--- src/rtl/ascii_case_pkg.sv ---
// Shared constants and types for the ASCII case-conversion stream blocks.
// Holds the letter bounds, the case offset and the two-entry buffer state encoding.
package ascii_case_pkg;

   typedef logic [7:0] ascii_byte_t;

   localparam ascii_byte_t ASCII_UPPER_A  = 8'd65;
   localparam ascii_byte_t ASCII_UPPER_Z  = 8'd90;
   localparam ascii_byte_t ASCII_LOWER_A  = 8'd97;
   localparam ascii_byte_t ASCII_LOWER_Z  = 8'd122;
   localparam ascii_byte_t ASCII_CASE_OFS = 8'd32;

   // Number of entries held by the output buffer (head register plus skid slot).
   typedef enum logic [1:0] {
      EMPTY = 2'd0,
      ONE   = 2'd1,
      FULL  = 2'd2
   } buf_state_t;

   function automatic logic is_upper_ascii(input ascii_byte_t b);
      return (b >= ASCII_UPPER_A) && (b <= ASCII_UPPER_Z);
   endfunction

endpackage

--- src/rtl/ascii_to_lower_stream_if.sv ---
// Byte stream with a valid/ready handshake.
// The master drives data and valid; the slave drives ready.
interface ascii_to_lower_stream_if;
   import ascii_case_pkg::*;

   ascii_byte_t data;
   logic        valid;
   logic        ready;

   modport master (output data, output valid, input ready);
   modport slave  (input data, input valid, output ready);
endinterface

--- src/rtl/ascii_lower_char.sv ---
// Combinational byte map: uppercase ASCII letters become lowercase.
// Every other byte passes through unchanged. is_upper flags the letters that were mapped.
module ascii_lower_char
   import ascii_case_pkg::*;
(
   input  ascii_byte_t in_byte,
   output ascii_byte_t lower_byte,
   output logic        is_upper
);

   assign is_upper   = is_upper_ascii(in_byte);
   assign lower_byte = is_upper ? (in_byte + ASCII_CASE_OFS) : in_byte;

endmodule

--- src/rtl/ascii_to_lower_stream.sv ---
// Streaming uppercase-to-lowercase converter with a two-entry output buffer.
// Also keeps saturating counts of converted bytes and of bytes passed through.
module ascii_to_lower_stream
   import ascii_case_pkg::*;
#(
   parameter int CNT_W = 16
) (
   input  logic                    clk,
   input  logic                    rst_n,
   ascii_to_lower_stream_if.slave  in_if,
   ascii_to_lower_stream_if.master out_if,
   input  logic                    clr_cnt,
   output logic [CNT_W-1:0]        conv_count,
   output logic [CNT_W-1:0]        pass_count
);

   localparam logic [CNT_W-1:0] CNT_MAX = '1;

   buf_state_t  state, state_nxt;
   ascii_byte_t head, head_nxt;
   ascii_byte_t skid, skid_nxt;
   ascii_byte_t conv_byte;
   logic        conv_upper;
   logic        push, pop;

   ascii_lower_char u_lower (
      .in_byte    (in_if.data),
      .lower_byte (conv_byte),
      .is_upper   (conv_upper)
   );

   // Both handshake outputs decode the state register only, so out_ready never
   // reaches in_ready combinationally.
   assign in_if.ready  = (state != FULL);
   assign out_if.valid = (state != EMPTY);
   assign out_if.data  = head;

   assign push = in_if.valid & in_if.ready;
   assign pop  = out_if.valid & out_if.ready;

   always_comb begin
      // NOTE: every output of this block gets a default first; a path that
      // leaves one unassigned would infer a latch.
      state_nxt = state;
      head_nxt  = head;
      skid_nxt  = skid;
      unique case (state)
         EMPTY: begin
            if (push) begin
               state_nxt = ONE;
               head_nxt  = conv_byte;
            end
         end
         ONE: begin
            if (push && !pop) begin
               state_nxt = FULL;
               skid_nxt  = conv_byte;
            end else if (!push && pop) begin
               state_nxt = EMPTY;
            end else if (push && pop) begin
               head_nxt  = conv_byte;
            end
         end
         FULL: begin
            if (pop) begin
               state_nxt = ONE;
               head_nxt  = skid;
            end
         end
         default: state_nxt = EMPTY;
      endcase
   end

   always_ff @(posedge clk or negedge rst_n) begin
      if (!rst_n) begin
         // NOTE: the data registers are reset too, because out_data must read
         // zero after reset; there are only two of them, so clearing them is cheap.
         state <= EMPTY;
         head  <= '0;
         skid  <= '0;
      end else begin
         // NOTE: sequential state uses non-blocking assignments, so every
         // register samples the values from before the clock edge.
         state <= state_nxt;
         head  <= head_nxt;
         skid  <= skid_nxt;
      end
   end

   // Clear takes priority over the count for a push in the same cycle.
   always_ff @(posedge clk or negedge rst_n) begin
      if (!rst_n) begin
         conv_count <= '0;
         pass_count <= '0;
      end else if (clr_cnt) begin
         conv_count <= '0;
         pass_count <= '0;
      end else if (push) begin
         if (conv_upper) begin
            if (conv_count != CNT_MAX) conv_count <= conv_count + 1'b1;
         end else begin
            if (pass_count != CNT_MAX) pass_count <= pass_count + 1'b1;
         end
      end
   end

endmodule

--- src/flat_wrapper.sv ---
// flat-port wrapper written by rule: the top's interface ports become plain ports
module ascii_to_lower_stream_flat import ascii_case_pkg::*;
#(
   parameter int CNT_W = 16
)
  (clk, rst_n, clr_cnt, conv_count, pass_count, in_if_data, in_if_valid, in_if_ready, out_if_data, out_if_valid, out_if_ready);
  ascii_to_lower_stream_if in_if_i ();
  ascii_to_lower_stream_if out_if_i ();
  input  logic clk;
  input  logic rst_n;
  input  logic clr_cnt;
  output logic [CNT_W-1:0] conv_count;
  output logic [CNT_W-1:0] pass_count;
  input wire logic [$bits(in_if_i.data)-1:0] in_if_data;
  input wire logic [$bits(in_if_i.valid)-1:0] in_if_valid;
  output wire logic [$bits(in_if_i.ready)-1:0] in_if_ready;
  output wire logic [$bits(out_if_i.data)-1:0] out_if_data;
  output wire logic [$bits(out_if_i.valid)-1:0] out_if_valid;
  input wire logic [$bits(out_if_i.ready)-1:0] out_if_ready;
  assign in_if_i.data = in_if_data;
  assign in_if_i.valid = in_if_valid;
  assign in_if_ready = in_if_i.ready;
  assign out_if_data = out_if_i.data;
  assign out_if_valid = out_if_i.valid;
  assign out_if_i.ready = out_if_ready;
  ascii_to_lower_stream #(.CNT_W(CNT_W)) u_core (.clk(clk), .rst_n(rst_n), .in_if(in_if_i), .out_if(out_if_i), .clr_cnt(clr_cnt), .conv_count(conv_count), .pass_count(pass_count));
endmodule
--- config.mk ---
export PLATFORM = asap7
export DESIGN_NAME = ascii_to_lower_stream_flat
export DESIGN_NICKNAME = d
export VERILOG_FILES = /design/src/rtl/ascii_case_pkg.sv /design/src/rtl/ascii_to_lower_stream_if.sv /design/src/rtl/ascii_lower_char.sv /design/src/rtl/ascii_to_lower_stream.sv /design/src/flat_wrapper.sv
export SDC_FILE = /design/constraint.sdc
export NUM_CORES = 1
export LEC_CHECK = 0
export BUFFER_PORTS_ARGS = -buffer_cell BUFx2_ASAP7_75t_R
export CAP_MARGIN = 10
export CORE_MARGIN = 2
export CORE_UTILIZATION = 55
export CORNER = WC
export CTS_CLUSTER_DIAMETER = 10
export CTS_CLUSTER_SIZE = 24
export DETAILED_ROUTE_END_ITERATION = 10
export PLACE_DENSITY = 0.83
export SLEW_MARGIN = 30
export SYNTH_ARGS = -nofsm -noshare
export SYNTH_HDL_FRONTEND = slang
export SYNTH_HIERARCHICAL = 1
export SYNTH_MINIMUM_KEEP_SIZE = 0
export SYNTH_SLANG_ARGS = --single-unit
--- constraint.sdc ---
# times in ps, capacitances in fF
create_clock -name clk -period 530 [get_ports clk]
set_clock_uncertainty 20 [all_clocks]
set_input_delay 53 -clock clk [delete_from_list [all_inputs] [get_ports clk]]
set_output_delay 53 -clock clk [all_outputs]
set_load 3 [all_outputs]
--- asap7_excerpts/config.mk ---
# Some lines of asap7/config.mk
# The design's config.mk overrides what is set with ?=.
export DONT_USE_CELLS          = *x1p*_ASAP7* *xp*_ASAP7*
export DONT_USE_CELLS          += SDF* ICG*
export IO_PLACER_H             ?= M4
export IO_PLACER_V             ?= M5
export MIN_ROUTING_LAYER       ?= M2
export MIN_CLK_ROUTING_LAYER   ?= M4
export MAX_ROUTING_LAYER       ?= M7
--- asap7_excerpts/tech.lef ---
# Some lines of asap7/lef/asap7_tech_1x_201209.lef
LAYER M2
  TYPE ROUTING ;
  DIRECTION HORIZONTAL ;
  WIDTH 0.018 ;
  PITCH 0.045 0.036 ;
END M2
LAYER M3
  TYPE ROUTING ;
  DIRECTION VERTICAL ;
  PITCH 0.036 ;
  WIDTH 0.018 ;
END M3
LAYER M4
  TYPE ROUTING ;
  DIRECTION HORIZONTAL ;
  PITCH 0.048 ;
  WIDTH 0.024 ;
END M4
LAYER M5
  TYPE ROUTING ;
  DIRECTION VERTICAL ;
  PITCH 0.048 ;
  WIDTH 0.024 ;
END M5
LAYER M6
  TYPE ROUTING ;
  DIRECTION HORIZONTAL ;
  PITCH 0.064 ;
  WIDTH 0.032 ;
END M6
LAYER M7
  TYPE ROUTING ;
  DIRECTION VERTICAL ;
  PITCH 0.064 ;
  WIDTH 0.032 ;
  TYPE ROUTING ;
  DIRECTION VERTICAL ;
END M7
# Some lines of asap7/lef/asap7sc7p5t_28_R_1x_220121a.lef
SITE asap7sc7p5t
  CLASS CORE ;
  SIZE 0.054 BY 0.270 ;
END asap7sc7p5t
--- asap7_excerpts/setRC.tcl ---
# Some lines of asap7/setRC.tcl
# kohm/um and fF/um, for estimates until the routed wires are extracted.
set_layer_rc -layer M2 -resistance 4.62311E-02 -capacitance 1.84542E-01
set_layer_rc -layer M3 -resistance 3.63251E-02 -capacitance 1.53955E-01
set_layer_rc -layer M4 -resistance 2.03083E-02 -capacitance 1.89434E-01
set_layer_rc -layer M5 -resistance 1.93005E-02 -capacitance 1.71593E-01
set_layer_rc -layer M6 -resistance 1.18619E-02 -capacitance 1.76146E-01
set_layer_rc -layer M7 -resistance 1.25311E-02 -capacitance 1.47030E-01
set_wire_rc -signal -resistance 3.23151E-02 -capacitance 1.73323E-01
set_wire_rc -clock -resistance 5.13971E-02 -capacitance 1.44549E-01
--- asap7_excerpts/cells.lib ---
/* Parts of the Liberty data used for synthesis and timing (excerpt, values as in the source). It
   holds, for a selection of cell families, the type with the most instances after synthesis of the
   first run. It also covers part of the worst setup path after layout of the first run. Some of
   that path's arcs have their delay table, in full. Further tables are examples, with their first
   few index points only. All files have the units and conditions of the first. Other cells,
   attributes and tables are omitted. */
/* asap7/lib/NLDM/asap7sc7p5t_AO_RVT_SS_nldm_211120.lib.gz */
library (asap7sc7p5t_AO_RVT_SS_nldm_211120) {
  delay_model : table_lookup;
  capacitive_load_unit (1,ff);
  leakage_power_unit : "1pW";
  time_unit : "1ps";
  voltage_unit : "1V";
  nom_temperature : 100;
  nom_voltage : 0.63;
  operating_conditions (PVT_0P63V_100C) {
    process : 1;
    temperature : 100;
    voltage : 0.63;
  }
  cell (AO21x1_ASAP7_75t_R) {
    area : 0.08748;
    leakage_power () {
      value : 1595.57;
    }
    pin (Y) {
      direction : output;
      function : "(A1 * A2) + (B)";
    }
    pin (A1) {
      direction : input;
      capacitance : 0.514506;
    }
    pin (A2) {
      direction : input;
      capacitance : 0.528252;
    }
    pin (B) {
      direction : input;
      capacitance : 0.529141;
    }
  }
}
/* asap7/lib/NLDM/asap7sc7p5t_INVBUF_RVT_SS_nldm_220122.lib.gz */
library (asap7sc7p5t_INVBUF_RVT_SS_nldm_211120) {
  lu_table_template (delay_template_7x7_x1) {
    variable_1 : input_net_transition;
    variable_2 : total_output_net_capacitance;
  }
  cell (BUFx3_ASAP7_75t_R) {
    area : 0.08748;
    pin (Y) {
      direction : output;
      function : "A";
      timing () {
        related_pin : "A";
        timing_sense : positive_unate;
        timing_type : combinational;
        cell_rise (delay_template_7x7_x1) {
          index_1 ("5, 10, 20, 40, 80, 160, 320");
          index_2 ("1.44, 2.88, 5.76, 11.52, 23.04, 46.08, 92.16");
          values ( \
            "21.6123, 25.3873, 32.0785, 44.7256, 69.5331, 118.873, 217.384", \
            "23.3848, 27.1437, 33.8478, 46.5008, 71.3093, 120.657, 219.173", \
            "27.1431, 30.8771, 37.5719, 50.2205, 75.0318, 124.384, 222.905", \
            "33.8486, 37.6256, 44.2903, 56.9299, 81.7746, 131.14, 229.669", \
            "43.5504, 47.4832, 54.324, 67.0602, 91.8163, 141.166, 239.709", \
            "57.0291, 61.3566, 68.4197, 81.1013, 105.991, 155.123, 253.688", \
            "75.1665, 80.082, 87.7301, 100.672, 125.284, 174.562, 273.628" \
          );
        }
      }
    }
    pin (A) {
      direction : input;
      capacitance : 0.587707;
    }
  }
  cell (INVx1_ASAP7_75t_R) {
    area : 0.04374;
    leakage_power () {
      value : 707.158;
    }
    pin (Y) {
      direction : output;
      function : "!A";
    }
    pin (A) {
      direction : input;
      capacitance : 0.578766;
    }
  }
}
/* asap7/lib/NLDM/asap7sc7p5t_SEQ_RVT_SS_nldm_220123.lib */
library (asap7sc7p5t_SEQ_RVT_SS_nldm_220123) {
  lu_table_template (delay_template_7x7) {
    variable_1 : input_net_transition;
    variable_2 : total_output_net_capacitance;
  }
  power_lut_template (passive_power_template_7x1) {
    variable_1 : input_transition_time;
  }
  cell (DFFASRHQNx1_ASAP7_75t_R) {
    area : 0.37908;
    leakage_power () {
      value : 4004.39;
    }
    pin (QN) {
      direction : output;
      function : "IQN";
      timing () {
        related_pin : "CLK";
        timing_sense : non_unate;
        timing_type : rising_edge;
        cell_rise (delay_template_7x7) {
          index_1 ("5, 10, 20, 40, 80, 160, 320");
          index_2 ("0.72, 1.44, 2.88, 5.76, 11.52, 23.04, 46.08");
          values ( \
            "75.4111, 83.5419, 97.0244, 119.339, 158.132, 232.379, 380.235", \
            "77.2531, 85.3986, 98.8772, 121.191, 159.987, 234.236, 382.081", \
            "80.9714, 89.1247, 102.605, 124.919, 163.711, 237.961, 385.814", \
            "87.9139, 96.0466, 109.524, 131.846, 170.7, 245.036, 392.446", \
            "98.813, 106.946, 120.426, 142.748, 181.592, 255.913, 403.476", \
            "114.235, 122.371, 135.837, 158.144, 196.988, 271.286, 418.959", \
            "135.732, 143.872, 157.338, 179.663, 218.5, 292.651, 440.443" \
          );
        }
      }
    }
    pin (CLK) {
      direction : input;
      capacitance : 0.433982;
      internal_power () {
        when : "(!D * !RESETN * !SETN * !QN)";
        rise_power (passive_power_template_7x1) {
          index_1 ("5, 10, 20");
          values ( \
            "0.212268, 0.210696, 0.208206" \
          );
        }
      }
    }
    pin (D) {
      direction : input;
      capacitance : 0.527811;
    }
    pin (RESETN) {
      direction : input;
      capacitance : 0.704025;
    }
    pin (SETN) {
      direction : input;
      capacitance : 1.02641;
    }
    ff (IQN,IQNN) {
      clear : "!SETN";
      clocked_on : "CLK";
      next_state : "!D";
      preset : "!RESETN";
    }
  }
}
/* asap7/lib/NLDM/asap7sc7p5t_SIMPLE_RVT_SS_nldm_211120.lib.gz */
library (asap7sc7p5t_SIMPLE_RVT_SS_nldm_211120) {
  lu_table_template (delay_template_7x7_x1) {
    variable_1 : input_net_transition;
    variable_2 : total_output_net_capacitance;
  }
  cell (NAND2x1_ASAP7_75t_R) {
    area : 0.08748;
    pin (Y) {
      direction : output;
      function : "(!A) + (!B)";
      timing () {
        related_pin : "B";
        timing_sense : negative_unate;
        timing_type : combinational;
        cell_rise (delay_template_7x7_x1) {
          index_1 ("5, 10, 20, 40, 80, 160, 320");
          index_2 ("0.72, 1.44, 2.88, 5.76, 11.52, 23.04, 46.08");
          values ( \
            "12.3744, 17.2705, 26.6898, 45.2205, 82.0822, 155.694, 302.851", \
            "13.9611, 18.9133, 28.3629, 46.9443, 83.8282, 157.491, 304.64", \
            "17.548, 22.3197, 31.8669, 50.5575, 87.4359, 161.049, 308.168", \
            "23.1055, 29.3877, 39.2225, 57.8283, 94.6082, 168.332, 315.63", \
            "30.7731, 39.3122, 52.6255, 72.7843, 109.539, 182.741, 330.503", \
            "41.2719, 53.0757, 71.5333, 99.1841, 140.36, 213.306, 360.3", \
            "56.4957, 71.9807, 96.7436, 134.789, 192.036, 275.345, 422.132" \
          );
        }
      }
    }
    pin (A) {
      direction : input;
      capacitance : 0.924899;
    }
    pin (B) {
      direction : input;
      capacitance : 0.924444;
    }
  }
}
=== Use of the excerpt's cells after synthesis of the first run ===
{| class="wikitable"
|+ Instances and area
! cell type !! count !! area (µm²)
|-
| INVx1 || 51 || 2.231
|-
| DFFASRHQNx1 || 50 || 18.954
|-
| AO21x1 || 37 || 3.237
|-
| NAND2x1 || 8 || 0.700
|-
| BUFx3 || 1 || 0.087
|-
| other types (28) || 164 || 17.029
|-
| all cells || 311 || 42.238
|}

=== Worst setup path after layout of the first run, arc by arc ===
Extracted parasitics: loads include the wires, and delays are computed at the effective capacitance, not at the whole load.

* Kind: register -> output
* Clock arrival at the launching flip-flop: 85.4 ps

{| class="wikitable"
|+ Arcs
! cell type !! timing arc !! edge in and out !! input wire delay (ps) !! input transition (ps) !! output load (fF) !! cell delay (ps)
|-
| DFFASRHQNx1 || CLK -> QN || rise -> rise || 0.0 || 68.8 || 3.70 || 123.6
|-
| INVx2 || A -> Y || rise -> fall || 0.3 || 74.8 || 4.33 || 35.7
|-
| NAND2x1 || B -> Y || fall -> rise || 0.5 || 41.4 || 4.18 || 47.9
|-
| BUFx3 || A -> Y || rise -> rise || 0.5 || 72.3 || 6.09 || 52.9
|-
| BUFx3 || A -> Y || rise -> rise || 0.6 || 36.9 || 5.89 || 43.2
|-
| BUFx2 || A -> Y || rise -> rise || 0.5 || 35.1 || 3.24 || 41.4
|}

* Data arrival time: 432.7 ps
* Required time: 457.0 ps
* Setup slack: 24.3 ps

==> flow_summary.toml, run 1 <==
[status]
status = "complete, no violations"

[pwr]
power_leakage_nw = 544
max-vdd-ir-drop_uv = 1220
power_density_mw_per_mm2 = 3640
power_uw = 189

[setup_path]
cp_max_fo = 7
worstRegToRegCells = 6
reg2reg_to = "u_core/conv_count[2]"
critical_path.max_stage_delay_ps = 124
crit_chain = "INVx2 > NAND2x1 > BUFx3 > BUFx3 > BUFx2"
crit_end = "in_if_ready"
startpoint_type = "register"
path_delay_family = "buffers and inverters"
path_class = "reg2out"
path_common_cell = "BUFx3"
reg2reg_slack_ps = 39
startpoint = "u_core/state[1]"
r2r-start = "u_core/conv_count[9]"
path_buf_inv = 4
crit_cells = 5
crit_required_ps = 457
slowest_stage = "DFFASRHQNx1"
cp.arrival_ps = 433
critPathCaptureType = "output pin"

[grt]
grt_pass1_vias = 2898
overflow = 0
grt_pass1_wl_um = 1380
grt_use_total = 0.0627
grt_max_degree = 18

[routing]
first_pass_iters = 4
drcViolationCount = 0
vias = 3147
wl_m4_um = 96
drt_iter0_drc = 82
wl_m3_um = 415
m2_length_um = 307
wl_per_cell_um = 1.69
ant_nets = 0
wl_um = 840
viasPerCell = 6.32

[timing]
fin_crit_sh = 0.954
slew_headroom = 0.556
tightestPinTransition_ps = 142
maxSlewViolCount = 0
hold_violations = 0
fin_crit_ps = 506
rsz0062_at_grt = "no"
setup_tns_ps = 0
holdWs_ps = 2.65
setup_violations = 0
fmax_ghz = 1.98

[placement]
post-dp-hpwl_um = 659
port_buffers = 54
placed_cells = 467
place_area_um2 = 49.5
gp_congestion = 0.546

[synth]
synth_comb_area_leader = "simple AND/OR/NAND/NOR gates"
synthCells = 311
synth.avg_cell_area_um2 = 0.136
synth_compound_area_frac = 0.188
synth-adder-area-share = 0
synth-simple-area-share = 0.230
synthXorXnorAreaFrac = 0.0307
synth_cell_types = 33
synth_warnings = 34
seq_area_frac_synth = 0.449
ys_seq_elements = 50
syn_area_um2 = 42.2

[floorplan]
die_h_um = 12.8
ios = 55
rows = 31
core_um2 = 72.8
initial_core_util = 0.580
die-width_um = 12.8
die_area_um2 = 163

[flow_run]
cap_violations = 0

[clock_tree]
htreeDepth = 2
root_buffer = "BUFx2"
cts_buffer_depth = 2
tritoncts.num_buffers = 5
clock_latency_ps = 85
cts_tree = "built"
clkSinkCount = 50
clk_pin_slew_ps = 69

[cells_and_area]
layout-drive-gt1-share = 0.335
register_area_um2 = 19.0
final_nets = 448
post-route-cell-area_um2 = 52.0
antenna_cells = 0
final_cells = 498
area_growth_pct = 23.1
multi_input_area_um2 = 18.9
n_fill_cell = 377

[worst_hold_path]
min_path_type = "in2reg"
[worst min path at each step]
stage,from,end,slack [ps],cells after the start
after floorplan,rst_n,u_core/conv_count[0],5,0
after global placement,out_if_ready,u_core/state[1],60,2
after detailed placement,rst_n,u_core/conv_count[9],37,1
after CTS,in_if_data[2],u_core/skid[2],0.4,3
after global routing,clr_cnt,u_core/conv_count[15],1,3
final,clr_cnt,u_core/conv_count[15],3,3
[sequential cells by signal, summed over array words and instances (netlist names)]
name / flops
u_core/out_if.data: 8
u_core/conv_count: 16
u_core/state: 2
u_core/pass_count: 16
u_core/skid: 8
[cell type report]
| cell class | count | area share |
|---|---|---|
| flip-flops and latches | 50 | 0.364 |
| multi-input cells | 184 | 0.364 |
| repair buffers | 93 | 0.136 |
| inverters | 51 | 0.0432 |
| tie cells | 50 | 0.0421 |
| well taps | 62 | 0.0348 |
| clock buffers | 8 | 0.0157 |
[placed cells by master (no fill, tap or decap), drive strengths merged, types with 2 or more instances in the layout]
cell,n
OA211,10
NAND2,8
OR4,8
OR5,9
AND5,2
TIEHI,50
NOR3,4
OA21,6
OAI21,6
XNOR2,8
AOI21,7
DFFASRHQN,50
AO22,3
OR3,11
NOR2,32
AO21,38
AOI211,3
AND2,13
AND3,9
INV,51
OR2,3
BUF,101
[what timing repair did]
action                                 CTS  global route
hold buffers                            15             5
setup endpoints to repair                0             1
gates resized for setup                  0             1
setup buffers                            0             3
endpoints found under the hold margin   59             5
[through the flow]
step	setup WS [ps]	util
floorplan	57.3	-
global placement	13.3	0.673
detailed placement	2.70	0.680
CTS	2.71	0.706
global route	3.17	0.715
finish	24.3	0.715
[cells in the mapped netlist]
cell	count	share of area
DFFASRHQNx1	50	0.45
OR5x2	1	0.0031
INVx1	51	0.053
OAI21x1	6	0.017
OR5x1	8	0.022
AND4x1	1	0.0024
BUFx3	1	0.0021
OR4x1	6	0.014
BUFx6f	2	0.0069
OA211x2	10	0.028
AOI21x1	7	0.019
OR2x2	3	0.0062
XNOR2x2	7	0.027
AO22x1	3	0.0093
AO21x2	1	0.0024
BUFx8	1	0.0041
BUFx2	21	0.036
TIEHIx1	1	0.0010
AND2x2	13	0.027
XNOR2x1	1	0.0041
NAND2x1	8	0.017
NOR3x1	4	0.015
AOI211x1	3	0.012
OR4x2	2	0.0055
AO211x2	1	0.0055
AOI22x1	1	0.0035
OA21x2	6	0.014
AO21x1	37	0.077
NAND3x1	1	0.0038
OR3x1	11	0.023
NOR2x1	32	0.066
AND3x1	9	0.019
AND5x1	2	0.0055
[logic make-up (layout without fill, tap and decap cells)]
group / after synthesis / count (layout)
DFF: 50 / 50
other: 1 / 50
and+or+nand+nor: 101 / 101
buffers and inverters: 76 / 152
xor gates and xnor gates: 8 / 8
AOI/OAI and AO/OA: 75 / 75
[power breakdown]
| group | leakage [nW] | internal, mW | switching, mW |
|---|---|---|---|
| Sequential | 101 | 0.0751 | 0.00879 |
| Clock | 13.2 | 0.0202 | 0.0265 |
| Combinational | 430 | 0.0266 | 0.0316 |
| Total | 544 | 0.122 | 0.0669 |
[worst register-to-register path, stage delays in order (launching register included)]
cell         delay, ps
DFFASRHQNx1        124
OR5x1               92
NOR2x1              50
AO22x1              75
BUFx2               54
OAI21x1             16
OA211x2             56
[metal layers]
layer	track usage	share of wire
M7	0	0
M6	0	0
M5	0.0136	0.025
M4	0.0227	0.11
M3	0.127	0.49
M2	0.141	0.37
No activity file was read; power rests on OpenSTA's default activity.
==> run 2: changes to the inputs <==
--- a/config.mk
+++ b/config.mk
@@ -5,15 +5,14 @@
 export SDC_FILE = /design/constraint.sdc
 export NUM_CORES = 1
 export LEC_CHECK = 0
-export BUFFER_PORTS_ARGS = -buffer_cell BUFx2_ASAP7_75t_R
 export CAP_MARGIN = 10
 export CORE_MARGIN = 2
 export CORE_UTILIZATION = 55
 export CORNER = WC
 export CTS_CLUSTER_DIAMETER = 10
-export CTS_CLUSTER_SIZE = 24
 export DETAILED_ROUTE_END_ITERATION = 10
-export PLACE_DENSITY = 0.83
+export DONT_BUFFER_PORTS = 1
+export PLACE_DENSITY = 0.77
 export SLEW_MARGIN = 30
 export SYNTH_ARGS = -nofsm -noshare
 export SYNTH_HDL_FRONTEND = slang
==> flow_summary.toml, run 2 (synthesized netlist as in run 1, its figures left out) <==
[status]
status = "complete, no violations"

[worst_hold_path]
min_path_type = "in2reg"

[cells_and_area]
top_regs = "u_core/conv_count (16), u_core/pass_count (16)"
final_nets = 400
area_growth_pct = 14.1
final_cells = 450
final_common_cell = "INVx1"
layout-drive-gt1-share = 0.250
mostFrequentLayoutCells = "INVx1, DFFASRHQNx1, TIEHIx1"
post-route-cell-area_um2 = 48.2
antenna_cells = 0

[placement]
place_area_um2 = 44.8
port_buffers = 0
dp_slack_ps = 32.8
gp_congestion = 0.537
post-dp-hpwl_um = 609
placed_cells = 407

[timing]
fin_crit_ps = 493
setup_violations = 0
maxSlewViolCount = 0
final.setup.worst_slack_ps = 37.2
slew_headroom = 0.557
holdWs_ps = 13.0
rsz0062_at_grt = "no"
tightestPinTransition_ps = 142
fmax_ghz = 2.03
setup_tns_ps = 0
hold_violations = 0
fin_crit_sh = 0.930

[clock_tree]
postCtsSetupBuffers = 0
cts_buffer_depth = 2
clk_pin_slew_ps = 71
clkSinkCount = 50
root_buffer = "BUFx2"
clock_latency_ps = 86
tritoncts.num_buffers = 5
cts_tree = "built"
htreeDepth = 2
cts_hold_buf = 34

[routing]
ant_nets = 0
wl_per_cell_um = 1.84
drt_iter0_drc = 81
drcViolationCount = 0
vias = 2992
viasPerCell = 6.65
first_pass_iters = 4
wl_um = 826

[pwr]
power_density_mw_per_mm2 = 3670
max-vdd-ir-drop_uv = 1210
power_leakage_nw = 452

[floorplan]
initial_core_util = 0.580
die-width_um = 12.8
die_h_um = 12.8
die_area_um2 = 163
rows = 31
core_um2 = 72.8
ios = 55

[setup_path]
cp.arrival_ps = 534
cp_max_fo = 10
startpoint_type = "register"
path_class = "reg2reg"
critPathCaptureType = "register"
critical_path.max_stage_delay_ps = 126
slowest_stage = "DFFASRHQNx1"
crit_chain = "OR5x1 > NOR2x1 > AO22x1 > OR3x1 > AND3x1"
crit_required_ps = 571

[grt]
overflow = 0
grt_pass1_vias = 2742
grt_pass1_wl_um = 1330
grt_max_degree = 51
grt_use_total = 0.0616

[flow_run]
cap_violations = 0
## run 2: worst max-delay path: cells and delay by family, from the launching register on
family           cells  cell delay [ps]
AO/OA/AOI/OAI        1               90
flip-flops           1              126
AND/OR/NAND/NOR      4              229
## run 2: through the flow
stage / utilization / power [mW]
after detailed placement: 0.616 / 0.130
after global routing: 0.662 / 0.185
after floorplan: - / 0.128
final: 0.662 / 0.177
after global placement: 0.616 / 0.129
after CTS: 0.661 / 0.178
## run 2: per-layer routing
metal | part of all wire | track usage | wire length (um) | vias up
M2 | 0.36 | 0.133 | 300 | 1622
M1 | - | - | - | 1125
M3 | 0.47 | 0.122 | 390 | 214
M7 | 0 | 0 | 0 | -
M6 | 0 | 0 | 0 | 0
M5 | 0.033 | 0.0153 | 27 | 0
M4 | 0.13 | 0.0307 | 108 | 31
## run 2: where the power goes
group / internal, mW / switching (mW) / total [mW] / leakage [nW]
Clock: 0.0100 / 0.0282 / 0.0383 / 8.60
Sequential: 0.0751 / 0.00954 / 0.0847 / 101
Combinational: 0.0239 / 0.0296 / 0.0539 / 343
## run 2: cell type report
type | instances | area [um^2]
Multi-Input combinational cell | 184 | 18.9
Clock inverter | 3 | 0.248
Tap cell | 62 | 1.81
Inverter | 51 | 2.23
Clock buffer | 5 | 0.365
Timing Repair Buffer | 45 | 3.48
Sequential cell | 50 | 19.0
Tie cell | 50 | 2.19
Fill cell | 382 | 24.6
## run 2: path summary, 6_finish.rpt
| check | start | endpoint | slack, ps | cells past startpoint |
|---|---|---|---|---|
| max | u_core/conv_count[9] | u_core/conv_count[4] | 37 | 5 |
| max reg2reg | u_core/conv_count[9] | u_core/conv_count[4] | 37 | 5 |
| min reg2reg | u_core/pass_count[15] | u_core/pass_count[15] | 70 | 1 |
| min | in_if_valid | u_core/conv_count[11] | 13 | 4 |
| max in group asynchronous | rst_n | u_core/skid[3] | 427 | 4 |
| min in group asynchronous | rst_n | u_core/conv_count[9] | 17 | 4 |
==> run 3: changes to the inputs <==
--- a/config.mk
+++ b/config.mk
@@ -7,12 +7,12 @@
 export LEC_CHECK = 0
 export CAP_MARGIN = 10
 export CORE_MARGIN = 2
-export CORE_UTILIZATION = 55
+export CORE_UTILIZATION = 35
 export CORNER = WC
 export CTS_CLUSTER_DIAMETER = 10
 export DETAILED_ROUTE_END_ITERATION = 10
 export DONT_BUFFER_PORTS = 1
-export PLACE_DENSITY = 0.77
+export PLACE_DENSITY = 0.55
 export SLEW_MARGIN = 30
 export SYNTH_ARGS = -nofsm -noshare
 export SYNTH_HDL_FRONTEND = slang
==> flow_summary.toml, run 3 (synthesized netlist as in run 1, its figures left out) <==
[status]
status = "complete, no violations"

[setup_path]
worstRegToRegCells = 5
r2r-start = "u_core/conv_count[9]"
crit_end = "u_core/conv_count[4]"
reg2reg_slack_ps = 47
cp_max_fo = 10
cp.arrival_ps = 521
slowest_stage = "DFFASRHQNx1"
crit_required_ps = 568
startpoint = "u_core/conv_count[9]"
crit_chain = "OR5x1 > NOR2x1 > AO22x1 > OR3x1 > AND3x1"
critical_path.max_stage_delay_ps = 115
path_class = "reg2reg"
critPathCaptureType = "register"
startpoint_type = "register"
reg2reg_to = "u_core/conv_count[4]"

[clock_tree]
cts_buffer_depth = 2
htreeDepth = 2
root_buffer = "BUFx4"
clk_pin_slew_ps = 42
cts_tree = "built"
clkSinkCount = 50
clock_latency_ps = 84
tritoncts.num_buffers = 5

[grt]
grt_max_degree = 51
grt_pass1_wl_um = 1410
overflow = 0
grt_pass1_vias = 2741
grt_use_total = 0.0476

[routing]
wl_um = 883
first_pass_iters = 4
ant_nets = 0
vias = 2980
wl_per_cell_um = 1.89
drt_iter0_drc = 50
viasPerCell = 6.39
drcViolationCount = 0

[timing]
fin_crit_sh = 0.912
fin_crit_ps = 483
setup_violations = 0
rsz0062_at_grt = "no"
maxSlewViolCount = 0
slew_headroom = 0.521
hold_violations = 0
tightestPinTransition_ps = 153
setup_tns_ps = 0
fmax_ghz = 2.07

[floorplan]
die-width_um = 15.0
die_area_um2 = 225
rows = 40
core_um2 = 118
die_h_um = 15.0
initial_core_util = 0.359
ios = 55

[placement]
gp_congestion = 0.536
port_buffers = 0
post-dp-hpwl_um = 647

[cells_and_area]
top_regs = "u_core/conv_count (16), u_core/pass_count (16)"
final_nets = 398
final_common_cell = "INVx1"
final_core_util = 0.414
layout-drive-gt1-share = 0.246
mostFrequentLayoutCells = "INVx1, DFFASRHQNx1, TIEHIx1"
area_growth_pct = 15.6
antenna_cells = 0

[worst_hold_path]
min_path_type = "in2async"

[pwr]
power_uw = 186
power_density_mw_per_mm2 = 3810
power_leakage_nw = 457
max-vdd-ir-drop_uv = 1720

[flow_run]
cap_violations = 0
## run 3: cell types whose count changed in the layout (fill, tap and decap cells not counted), sizes merged
| cell | previous run | this run |
|---|---|---|
| INV | 54 | 53 |
| BUF | 50 | 49 |
## run 3: repair_timing
action,in CTS,in global routing
hold buffers,31,0
setup endpoints to repair,0,0
setup buffers,0,0
endpoints found under the hold margin,78,0
## run 3: how the worst min path moves through the flow
stage | startpoint | endpoint | cells after the start
after detailed placement | rst_n | u_core/pass_count[2] | 0
after CTS | out_if_ready | u_core/skid[5] | 2
after global routing | out_if_ready | u_core/skid[5] | 2
after floorplan | rst_n | u_core/conv_count[0] | 0
after global placement | rst_n | u_core/pass_count[2] | 0
final | rst_n | u_core/pass_count[2] | 3
## run 3: power breakdown
| group | leakage (nW) | switching [mW] | internal (mW) |
|---|---|---|---|
| logic | 342 | 0.0297 | 0.0237 |
| registers | 101 | 0.00875 | 0.0751 |
| clock network | 13.7 | 0.0284 | 0.0196 |
## run 3: layout make-up
type / instances / area [um^2]
multi-input cells: 184 / 18.9
tie cells: 50 / 2.19
well taps: 80 / 2.33
inverters: 51 / 2.23
clock buffers: 6 / 0.685
repair buffers: 43 / 3.35
clock inverters: 2 / 0.146
flip-flops and latches: 50 / 19.0
fillers: 596 / 69.0
## run 3: worst max-delay path, delay by kind of cell, from the launching register on
kind | cells | cell delay, ps
simple gates | 4 | 226
flops | 1 | 115
compound gates | 1 | 93
## run 3: layer usage
layer  wire length (um)  global-route usage  vias up
M4                   88              0.0234       35
M5                   30              0.0120        0
M1                    -                   -     1121
M2                  353               0.104     1651
M7                    0                   0        -
M6                    0                   0        0
M3                  409              0.0933      173
## run 3: metrics by stage
stage	instance area [um^2]	hold slack (ps)	worst slack (ps)	instances
finish	48.8	2.84	46.8	466
floorplan	44.4	4.75	57.3	360
global route	48.8	0.0855	30.5	466
detailed placement	45.5	7.54	28.2	427
global placement	45.5	7.49	36.6	427
CTS	48.8	2.33	48.9	466
